## config.mk

```make
export PLATFORM = asap7
export DESIGN_NAME = ascii_stream_to_bcd16
export DESIGN_NICKNAME = d
export VERILOG_FILES = /design/src/rtl/ascii_stream_to_bcd16_pkg.sv /design/src/rtl/ascii_digit_decode.sv /design/src/rtl/ascii_stream_to_bcd16.sv
export SDC_FILE = /design/constraint.sdc
export NUM_CORES = 1
export LEC_CHECK = 0
export ABC_AREA = 1
export BUFFER_PORTS_ARGS = -buffer_cell BUFx2_ASAP7_75t_R
export CAP_MARGIN = 15
export CORE_UTILIZATION = 53
export CORNER = BC
export DETAILED_ROUTE_END_ITERATION = 10
export PLACE_DENSITY = 0.78
export REMOVE_ABC_BUFFERS = 1
export SLEW_MARGIN = 30
export SYNTH_ARGS = -nofsm -noshare
export SYNTH_HDL_FRONTEND = slang
export SYNTH_SLANG_ARGS = --single-unit
```

## constraint.sdc

```tcl
# times in ps, capacitances in fF
create_clock -name clk -period 169 [get_ports clk]
set_input_delay 25.35 -clock clk [delete_from_list [all_inputs] [get_ports clk]]
set_output_delay 25.35 -clock clk [all_outputs]
set_load 0.5 [all_outputs]
```

## src/rtl/ascii_stream_to_bcd16_pkg.sv

```systemverilog
// ============================================================================
// ascii_stream_to_bcd16_pkg : shared ASCII constants and state encoding
// Rev 1.0
// ============================================================================
`default_nettype none

package ascii_stream_to_bcd16_pkg;

  localparam logic [7:0] ASCII_ZERO = 8'h30;
  localparam logic [7:0] ASCII_NINE = 8'h39;
  localparam logic [7:0] ASCII_CR   = 8'h0D;

  localparam int NIBBLE_W = 4;

  typedef enum logic {
    RX   = 1'b0,
    DONE = 1'b1
  } state_t;

endpackage

`default_nettype wire

```

## src/rtl/ascii_digit_decode.sv

```systemverilog
// ============================================================================
// ascii_digit_decode : classifies one ASCII char as a decimal digit
// Rev 1.0
// ============================================================================
`default_nettype none

module ascii_digit_decode
  import ascii_stream_to_bcd16_pkg::*;
(
  input  logic [7:0]          ch,
  output logic                is_digit,
  output logic [NIBBLE_W-1:0] nibble
);

  assign is_digit = (ch >= ASCII_ZERO) && (ch <= ASCII_NINE);
  assign nibble   = ch[NIBBLE_W-1:0];

endmodule

`default_nettype wire

```

## src/rtl/ascii_stream_to_bcd16.sv

```systemverilog
// ============================================================================
// ascii_stream_to_bcd16 : packs a CR-terminated ASCII digit stream into BCD
// Rev 1.0
// ============================================================================
`default_nettype none

module ascii_stream_to_bcd16
  import ascii_stream_to_bcd16_pkg::*;
#(
  parameter int         DIGITS    = 4,
  parameter logic [7:0] TERM_CHAR = 8'h0D,
  parameter int         CNT_W     = 3
) (
  input  logic                         clk,
  input  logic                         rst,
  input  logic [7:0]                   in_char,
  input  logic                         in_valid,
  output logic                         in_ready,
  output logic [NIBBLE_W*DIGITS-1:0]   bcd_out,
  output logic [CNT_W-1:0]             digit_cnt,
  output logic                         err,
  output logic                         out_valid,
  input  logic                         out_ready
);

  localparam int              ACC_W   = NIBBLE_W * DIGITS;
  localparam logic [CNT_W-1:0] MAX_CNT = CNT_W'(DIGITS);

  state_t                state;
  logic [ACC_W-1:0]      acc;
  logic [CNT_W-1:0]      count;
  logic                  err_sticky;
  logic                  is_digit;
  logic [NIBBLE_W-1:0]   nibble;

  ascii_digit_decode u_decode (
    .ch       (in_char),
    .is_digit (is_digit),
    .nibble   (nibble)
  );

  assign in_ready  = (state == RX);
  assign out_valid = (state == DONE);

  always_ff @(posedge clk) begin
    if (rst) begin
      state      <= RX;
      acc        <= '0;
      count      <= '0;
      err_sticky <= 1'b0;
      bcd_out    <= '0;
      digit_cnt  <= '0;
      err        <= 1'b0;
    end else begin
      case (state)
        RX: begin
          if (in_valid) begin
            if (in_char == TERM_CHAR) begin
              state     <= DONE;
              bcd_out   <= err_sticky ? '0 : acc;
              digit_cnt <= count;
              err       <= err_sticky;
            end else if (is_digit) begin
              // Once a frame is bad, further digits are swallowed silently.
              if (!err_sticky) begin
                if (count == MAX_CNT) begin
                  err_sticky <= 1'b1;
                end else begin
                  acc   <= {acc[ACC_W-NIBBLE_W-1:0], nibble};
                  count <= count + 1'b1;
                end
              end
            end else begin
              err_sticky <= 1'b1;
            end
          end
        end
        DONE: begin
          if (out_ready) begin
            state      <= RX;
            acc        <= '0;
            count      <= '0;
            err_sticky <= 1'b0;
          end
        end
        default: state <= RX;
      endcase
    end
  end

endmodule

`default_nettype wire

```

======== Word-level counts from Yosys, hierarchy flattened ========
Index checks and enable logic that the tools add are counted.
word-level totals
  logic and storage cells ................. 49
  output and inout bits ................... 22
  register bits ........................... 41
  input bits .............................. 12
operators by class
  add/subtract/negate cells ............... 1
  magnitude comparators ................... 2
  reduce and logical (&&, ||, !) cells .... 4
  equality and inequality tests ........... 8
  bitwise gates (word level) .............. 1
  mux-type cells .......................... 26
operator list
  cell                                                                               number
  16-bit 2-to-1 mux                                                                  7
  16-bit one-hot mux with 2 select lines                                             1
  3-bit 2-to-1 mux                                                                   6
  2-bit inequality test (second input constant)                                      5
  1-bit 2-to-1 mux                                                                   9
  8-bit by 4-bit equality test with 1-bit output (second input constant)             1
  8-bit by 6-bit >= comparator with 1-bit output (second input constant)             1
  8-bit by 6-bit less-or-equal comparator with 1-bit output (second input constant)  1
  3-bit one-hot mux with 2 select lines                                              1
  3-bit AND reduction                                                                2
  6-bit AND reduction                                                                1
  1-bit one-hot mux with 2 select lines                                              2
  3-bit by 1-bit adder with 3-bit output (second input constant)                     1
  3-bit equality test (second input constant)                                        1
  2-bit by 1-bit inequality test with 1-bit output (second input constant)           1
  1-bit logical AND                                                                  1
  1-bit NOT                                                                          1

======== Longest topological paths before layout ========
Gate-level depths: netlist (run 1).
  depth after elaboration ................. 7
  depth in mapped cells ................... 9
  depth with buffers taken out ............ 7

======== Cells and area by module ========
From an unflattened synthesis (run 1), not the netlist that was laid out.
unflattened totals
  cell total of the unflattened synthesis .. 308
  area, all modules ....................... 38.637 um^2
by module, submodules not included
  module                 cells each  instances  area an instance (um^2)  sequential area each (um^2)
  ascii_stream_to_bcd16  299         1          37.660                   11.956
  ascii_digit_decode     9           1          0.977                    0.000

======== Worst setup path before layout (run 1) ========
Ideal clock, no wire load.
  kind .................................... register to register
  start ................................... reg state, in the netlist out_valid
  end ..................................... reg err_sticky
  setup slack ............................. -5.4 ps
  arrival ................................. 159.1 ps
  setup time .............................. 15.2 ps
  buffers on the path ..................... 2
  clock period less this slack ............ 174.4 ps
  cell stages (with the launch flop) ...... 9
  data required time ...................... 153.8 ps
  path through ............................ DFFHQNx1 BUFx6f NAND2x2 INVx2 NAND3x2 OAI21x1 BUFx6f NAND2x1 AND3x2
on the way
  cells in the longest elaborated chain, start to end .. 3
  elaborated cells on any way between the ends .. 6
  those cells by class .................... eq/ne: 3; mux: 1; bitwise: 1; reduce/logical: 1
RTL lines
  item                             RTL line                     source
  from (decl)                      ascii_stream_to_bcd16.sv:29  state_t state;
  from (signal assigned)           ascii_stream_to_bcd16.sv:47  state <= RX;
  from (signal assigned)           ascii_stream_to_bcd16.sv:59  state <= DONE;
  from (signal assigned)           ascii_stream_to_bcd16.sv:80  state <= RX;
  1-bit NOT (no line)              -
  2-bit inequality test (no line)  -
  3-bit AND reduction (no line)    -
  to (signal assigned)             ascii_stream_to_bcd16.sv:50  err_sticky <= 1'b0;
  to (signal assigned)             ascii_stream_to_bcd16.sv:67  err_sticky <= 1'b1;
  to (signal assigned)             ascii_stream_to_bcd16.sv:74  err_sticky <= 1'b1;
  to (decl)                        ascii_stream_to_bcd16.sv:32  logic err_sticky;
Parallel ways exist; a longest one is shown, timed or not.
A chain may end at the register's enable or synchronous reset.

======== Worst setup path after layout (run 1) ========
  start ................................... reg state, in the netlist out_valid
  end ..................................... reg count[2]
on the way
  cells in the longest elaborated chain, start to end .. 3
  elaborated cells on any way between the ends .. 9
  those cells by class .................... eq/ne: 6; mux: 1; bitwise: 1; reduce/logical: 1
RTL lines
  item                                                                                                        RTL line                     source
  1-bit NOT (no line)                                                                                         -
  2-bit inequality test (no line) / 2-bit by 1-bit inequality test with 1-bit output (equally long branches)  -
  6-bit AND reduction (no line)                                                                               -
  to (signal assigned)                                                                                        ascii_stream_to_bcd16.sv:70  count <= count + 1'b1;
  to (decl)                                                                                                   ascii_stream_to_bcd16.sv:31  logic [CNT_W-1:0] count;
Parallel ways exist; a longest one is shown, timed or not.

==> out/metrics.csv, run 1 <==
metric;value;unit
outcome;finished, violations left;
failing checks;setup timing;
n_diodes;0;
total gr overflow;0;
Mean Syn Cell Area;0.1239;sq um
critical path capture point type;flip-flop;
Critical Path Start Type;flip-flop;
FF/Latch Area;11.96;sq um
Final Cycle Share;101.1;%
f_max;5855;MHz
share of cells above drive strength 1;25.44;%
Area Overhead vs Synth;17.57;%
PwrDens;14900;nW/um^2
Placed Cells;387;
CP peak stage delay;42;ps
Static Leak;28.07;nW
sequential share of the synthesized area;32.83;%
Core ar.;66.92;sq um
NumNets Final;353;
average vias per placed instance;6.144;
worst min path class;in2reg;
first-pass GRT wire length;1019;um
drc violations;0;
Synth Instances;294;
setup ws final;-1.788;ps
worst r2r dst;count[2]$_SDFFE_PP0P_;
DRT iter0 DRCs;33;
Worst Path Buf+Inv;2;
number of global-route vias before repair;2345;
DIE WIDTH;10.29;um
register bit total from synthesis;41;
Final ANT Viol Nets;0;
DR pass1 iterations;2;
async set or reset register ratio after synthesis;0;%
launching element of the worst setup path;out_valid$_SDFF_PP0_;
CP Cell Sequence;BUFx6f, NAND2x2, NOR3x1, AOI21x1, BUFx6f, NAND3x1, AOI21x1;
worst-margin pin slew;87.05;ps
initial core utilization;54.42;%
commonest non-fill, non-tap cell in the layout;INVx1;
most frequent cells in the layout;INVx1 (47), DFFHQNx1 (41), BUFx2 (41);
CTS tree;built;
R2R depth;7;
Worst R2R Setup Slack;-2;ps
# setup viols final;9;
Final Non-Filler Cells;402;
Post-Syn Area;36.42;sq um
Slew Limit Fails;0;
Worst Path Required;197;ps
Synth cell types;21;
pre-CTS setup slack;1.954;ps
fin area;42.82;sq um
WP data arrival;199;ps
htree depth;2;
Avg WL per Cell;1.480;um
Hold Vio Cnt, Final;0;
total CTS buffers;5;
filler cell count in the final layout;367;
RSZ-0062 raised after global routing;yes;
Ys Warns;1;
number of I/O pins;34;
Rel. slew slack;72.80;%
Die ar.;105.9;sq um
clock skew;3.476;ps
worst vdd ir;0.003529;V
HP Start;rst;
pin count of the biggest net entering global routing;32;
gpl congestion;0.5371;
max-cap viol count;0;
area of the multi-input gates;20.46;sq um
Longest Clk Path Bufs;2;
std cell rows;30;
Setup TNS Final;-8.905;ps
Clock Pin Slew Worst Setup and Hold Paths;27;ps
Setup CP Type;reg2reg;
Hold Path Depth;3;
IO buf count;33;
Clk Latency, worst-skew pair;40;ps
chip height;10.29;um
delay-heaviest family, CP;flip-flops;
placed inst area;41.10;sq um
Synth Flop Type;DFFHQNx1;
DPL Wire Length;433.8;um
all-layer global routing usage;7.130;%
Root Buffer;BUFx2;
CP max-delay cell;DFFHQNx1;
Worst Hold End;bcd_out[10]$_SDFFE_PP0P_;
via count;2470;
fin crit period;170.8;ps
Max FO, Critical Path;5;
Reg2Reg Launch Point;out_valid$_SDFF_PP0_;
clock sinks;41;
routed wire length;595;um
per-layer routing:
layer | track usage, % | part of all wire (%) | wire [um]
M2 | 16.22 | 41 | 245
M3 | 14.15 | 50 | 295
M4 | 2.358 | 6.6 | 39
M5 | 1.869 | 2.7 | 16
M6 | 0 | 0 | 0
M7 | 0 | 0 | 0
flip-flops by register name, indices dropped and copies added (netlist names):
name / count
acc: 16
bcd_out: 16
count: 3
digit_cnt: 3
err: 1
err_sticky: 1
out_valid: 1
repair_timing:
item | in CTS | in global routing
setup buffers | 0 | 3
hold endpoints to repair | 2 | 0
resized for setup | 0 | 11
setup endpoints to repair | 10 | 34
pin swaps | 2 | 4
hold buffers | 2 | 0
gates cloned | 0 | 2
how the worst max path moves through the flow:
stage | depth (start not counted) | end | slack [ps]
final | 7 | count[2]$_SDFFE_PP0P_ | -2
after global placement | 7 | acc[9]$_SDFFE_PP0P_ | 4
after global routing | 8 | acc[9]$_SDFFE_PP0P_ | -6
after CTS | 8 | acc[5]$_SDFFE_PP0P_ | -1
after floorplan | 6 | err_sticky$_SDFFE_PP0P_ | -92
after detailed placement | 9 | acc[4]$_SDFFE_PP0P_ | 2
synthesized netlist by cell type (2+ instances only):
| master | n | area share [%] |
|---|---|---|
| DFFHQNx1 | 41 | 33 |
| AOI21x1 | 40 | 13 |
| BUFx6f | 4 | 1.6 |
| BUFx2 | 10 | 2.0 |
| OR4x1 | 17 | 4.8 |
| NAND2x1 | 40 | 9.6 |
| BUFx3 | 6 | 1.4 |
| INVx2 | 2 | 0.32 |
| INVx1 | 47 | 5.6 |
| OAI21x1 | 27 | 8.6 |
| NAND3x1 | 21 | 9.2 |
| NOR3x1 | 2 | 0.88 |
| NAND2x2 | 3 | 1.2 |
| AND3x1 | 2 | 0.48 |
| NOR2x1 | 20 | 4.8 |
| AND2x2 | 7 | 1.7 |
worst min-delay path: stages:
cell and delay (ps):
BUFx2 10, BUFx2 19, AOI21x1 8
layout make-up:
| class | instances | area share [%] |
|---|---|---|
| flip-flops and latches | 41 | 27.92 |
| multi-input cells | 182 | 47.77 |
| clock buffers | 7 | 1.294 |
| inverters | 50 | 5.448 |
| repair buffers | 61 | 13.31 |
| well taps | 60 | 4.086 |
| clock inverters | 1 | 0.1702 |
cell families (layout without fill, tap and decap cells):
| family | count (synthesis) | count (layout) | share of synthesized area [%] |
|---|---|---|---|
| AO/OA/AOI/OAI | 67 | 67 | 21.46 |
| flip-flops | 41 | 41 | 32.83 |
| buffers and inverters | 71 | 119 | 11.73 |
| AND/OR/NAND/NOR | 115 | 115 | 33.99 |
metrics by stage:
stage / utilization, % / hold WS, ps / power [W]
after detailed placement: 61.42 / 44.15 / 0.0004585
after global placement: 61.42 / 43.76 / 0.0004581
after global routing: 63.99 / 9.968 / 0.0006545
after floorplan: - / 20.08 / 0.0004226
final: 63.99 / 10.51 / 0.0006378
after CTS: 62.57 / 3.724 / 0.0006338
power by group:
| group | total (W) | internal (W) | switching [W] |
|---|---|---|---|
| clock network | 0.000188 | 0.0000651 | 0.000122 |
| logic | 0.0000848 | 0.0000279 | 0.0000568 |
| registers | 0.000365 | 0.000364 | 0.00000112 |
| total | 0.000638 | 0.000457 | 0.000180 |
(Power assumes the default switching activity.)
==> run 2: changes to the inputs <==
CORE_UTILIZATION = 35   (was 53)
CTS_BUF_LIST = BUFx4_ASAP7_75t_R   (was default)
PLACE_DENSITY = 0.56   (was 0.78)
==> out/metrics.csv, run 2 (synthesis results as in run 1) <==
metric;value;unit;change
CTS tree;built;;
# setup viols final;0;;-9
fin area;43.33;sq um;+1.2%
Clk Latency, worst-skew pair;43;ps;+3 ps
Final ANT Viol Nets;0;;unchanged
Slew Limit Fails;0;;unchanged
worst vdd ir;0.004320;V;+22%
max-cap viol count;0;;unchanged
DR pass1 iterations;3;;+1
hold_buf cts;0;;-2
number of global-route vias before repair;2400;;+2.3%
WP data arrival;196;ps;-3 ps
CP dominant cell by count;BUFx6f;;
all-layer global routing usage;5.434;%;-1.7 points
fin crit period;165.7;ps;-5.050 ps
htree depth;2;;unchanged
initial core utilization;35.91;%;-19 points
Static Leak;28.21;nW;+0.48%
Setup CP Type;reg2reg;;
Hold Vio Cnt, Final;0;;unchanged
Worst Path Buf+Inv;2;;unchanged
Rel. slew slack;73.05;%;+0.25 points
number of I/O pins;34;;unchanged
worst min path class;in2reg;;
PwrDens;15230;nW/um^2;+2.3%
Die ar.;148.8;sq um;+41%
drc violations;0;;unchanged
clock skew;2.635;ps;-0.8411 ps
most frequent cells in the layout;INVx1 (47), DFFHQNx1 (41), AOI21x1 (40);;
Clock Pin Slew Worst Setup and Hold Paths;20;ps;-8 ps
Final Cycle Share;98.07;%;-3.0 points
RSZ-0062 raised after global routing;yes;;
std cell rows;37;;+23%
outcome;complete, no violations;;
Core ar.;101.4;sq um;+52%
IO buf count;33;;unchanged
first-pass GRT wire length;1061;um;+4.1%
placed inst area;41.66;sq um;+1.3%
n_diodes;0;;unchanged
pin count of the biggest net entering global routing;19;;-41%
Final Non-Filler Cells;414;;+3.0%
DPL Wire Length;476.9;um;+9.9%
gpl congestion;0.5321;;-0.93%
CP peak stage delay;39;ps;-3 ps
routed wire length;639;um;+7.4%
via count;2360;;-4.5%
Largest regs;acc: 16 flops, bcd_out: 16 flops;;
share of cells above drive strength 1;25.88;%;+0.44 points
Avg WL per Cell;1.543;um;+4.3%
total gr overflow;0;;unchanged
NumNets Final;351;;-0.57%
clock sinks;41;;unchanged
total CTS buffers;5;;unchanged
average vias per placed instance;5.700;;-7.2%
CP max-delay cell;DFFHQNx1;;
commonest non-fill, non-tap cell in the layout;INVx1;;
Setup TNS Final;0;ps;+8.905 ps
Longest Clk Path Bufs;2;;unchanged
CP Cell Sequence;BUFx6f, NAND2x2, NOR3x1, NAND3x1, BUFx6f, NAND2x1, AOI21x1;;
Root Buffer;BUFx4;;
chip height;12.20;um;+19%
DRT iter0 DRCs;11;;-67%
Critical Path Start Type;flip-flop;;
worst-margin pin slew;86.24;ps;-0.8136 ps
f_max;6034;MHz;+3.0%
Placed Cells;402;;+3.9%
Worst Path Required;199;ps;+2 ps
delay-heaviest family, CP;simple AND/OR/NAND/NOR gates;;
DIE WIDTH;12.20;um;+19%
Area Overhead vs Synth;18.97;%;
Max FO, Critical Path;7;;+2
critical path capture point type;flip-flop;;
run 2: timing repair:
| action | 4_1_cts | 5_1_grt |
|---|---|---|
| hold endpoints to repair | 0 | 0 |
| setup buffers | 0 | 2 |
| endpoints found under the setup margin | 0 | 17 |
| gates resized for setup | 0 | 8 |
run 2: final timing paths:
| path | from | endpoint | slack [ps] | cells past startpoint |
|---|---|---|---|---|
| setup reg to reg | out_valid$_SDFF_PP0_ | bcd_out[11]$_SDFFE_PP0P_ | 3 | 7 |
| setup / recovery | out_valid$_SDFF_PP0_ | bcd_out[11]$_SDFFE_PP0P_ | 3 | 7 |
| hold / removal | rst | acc[10]$_SDFFE_PP0P_ | 8 | 2 |
| hold reg to reg | acc[13]$_SDFFE_PP0P_ | acc[13]$_SDFFE_PP0P_ | 44 | 3 |
run 2: layout make-up:
type	count	area, sq um
Fill cell	545	58.09
Multi-Input combinational cell	182	20.78
Sequential cell	41	11.96
Timing Repair Buffer	59	5.409
Inverter	50	2.318
Tap cell	74	2.158
Clock buffer	5	0.5103
Clock inverter	3	0.2041
run 2: routing by layer:
metal / up-vias / routed length (um) / track usage, % / share of wire (%)
M2: 1232 / 278 / 12.02 / 44
M6: 0 / 0 / 0 / 0
M4: 24 / 38 / 1.871 / 5.9
M7: - / 0 / 0 / 0
M5: 0 / 17 / 1.382 / 2.7
M3: 81 / 305 / 11.13 / 48
M1: 1023 / - / - / -
run 2: power breakdown:
part	internal, W	switching, W	total [W]	leakage, nW
clock network	0.0000795	0.000133	0.000212	0.511
registers	0.000365	0.00000109	0.000366	6.76
logic	0.0000255	0.0000566	0.0000822	20.9
run 2: worst reg2reg max path, stage by stage, from the launching register on:
cell and delay, ps:
DFFHQNx1 39, BUFx6f 19, NAND2x2 11, NOR3x1 14, NAND3x1 27, BUFx6f 21
NAND2x1 13, AOI21x1 8
run 2: metrics by stage:
step	power, W	setup slack, ps	hold WS, ps	utilization (%)
floorplan	0.0004226	-92.09	20.08	-
global placement	0.0004605	5.795	44.40	41.07
detailed placement	0.0004608	3.907	44.05	41.07
CTS	0.0006632	1.000	1.637	41.78
global route	0.0006791	-3.516	9.510	42.73
finish	0.0006601	3.261	7.855	42.73
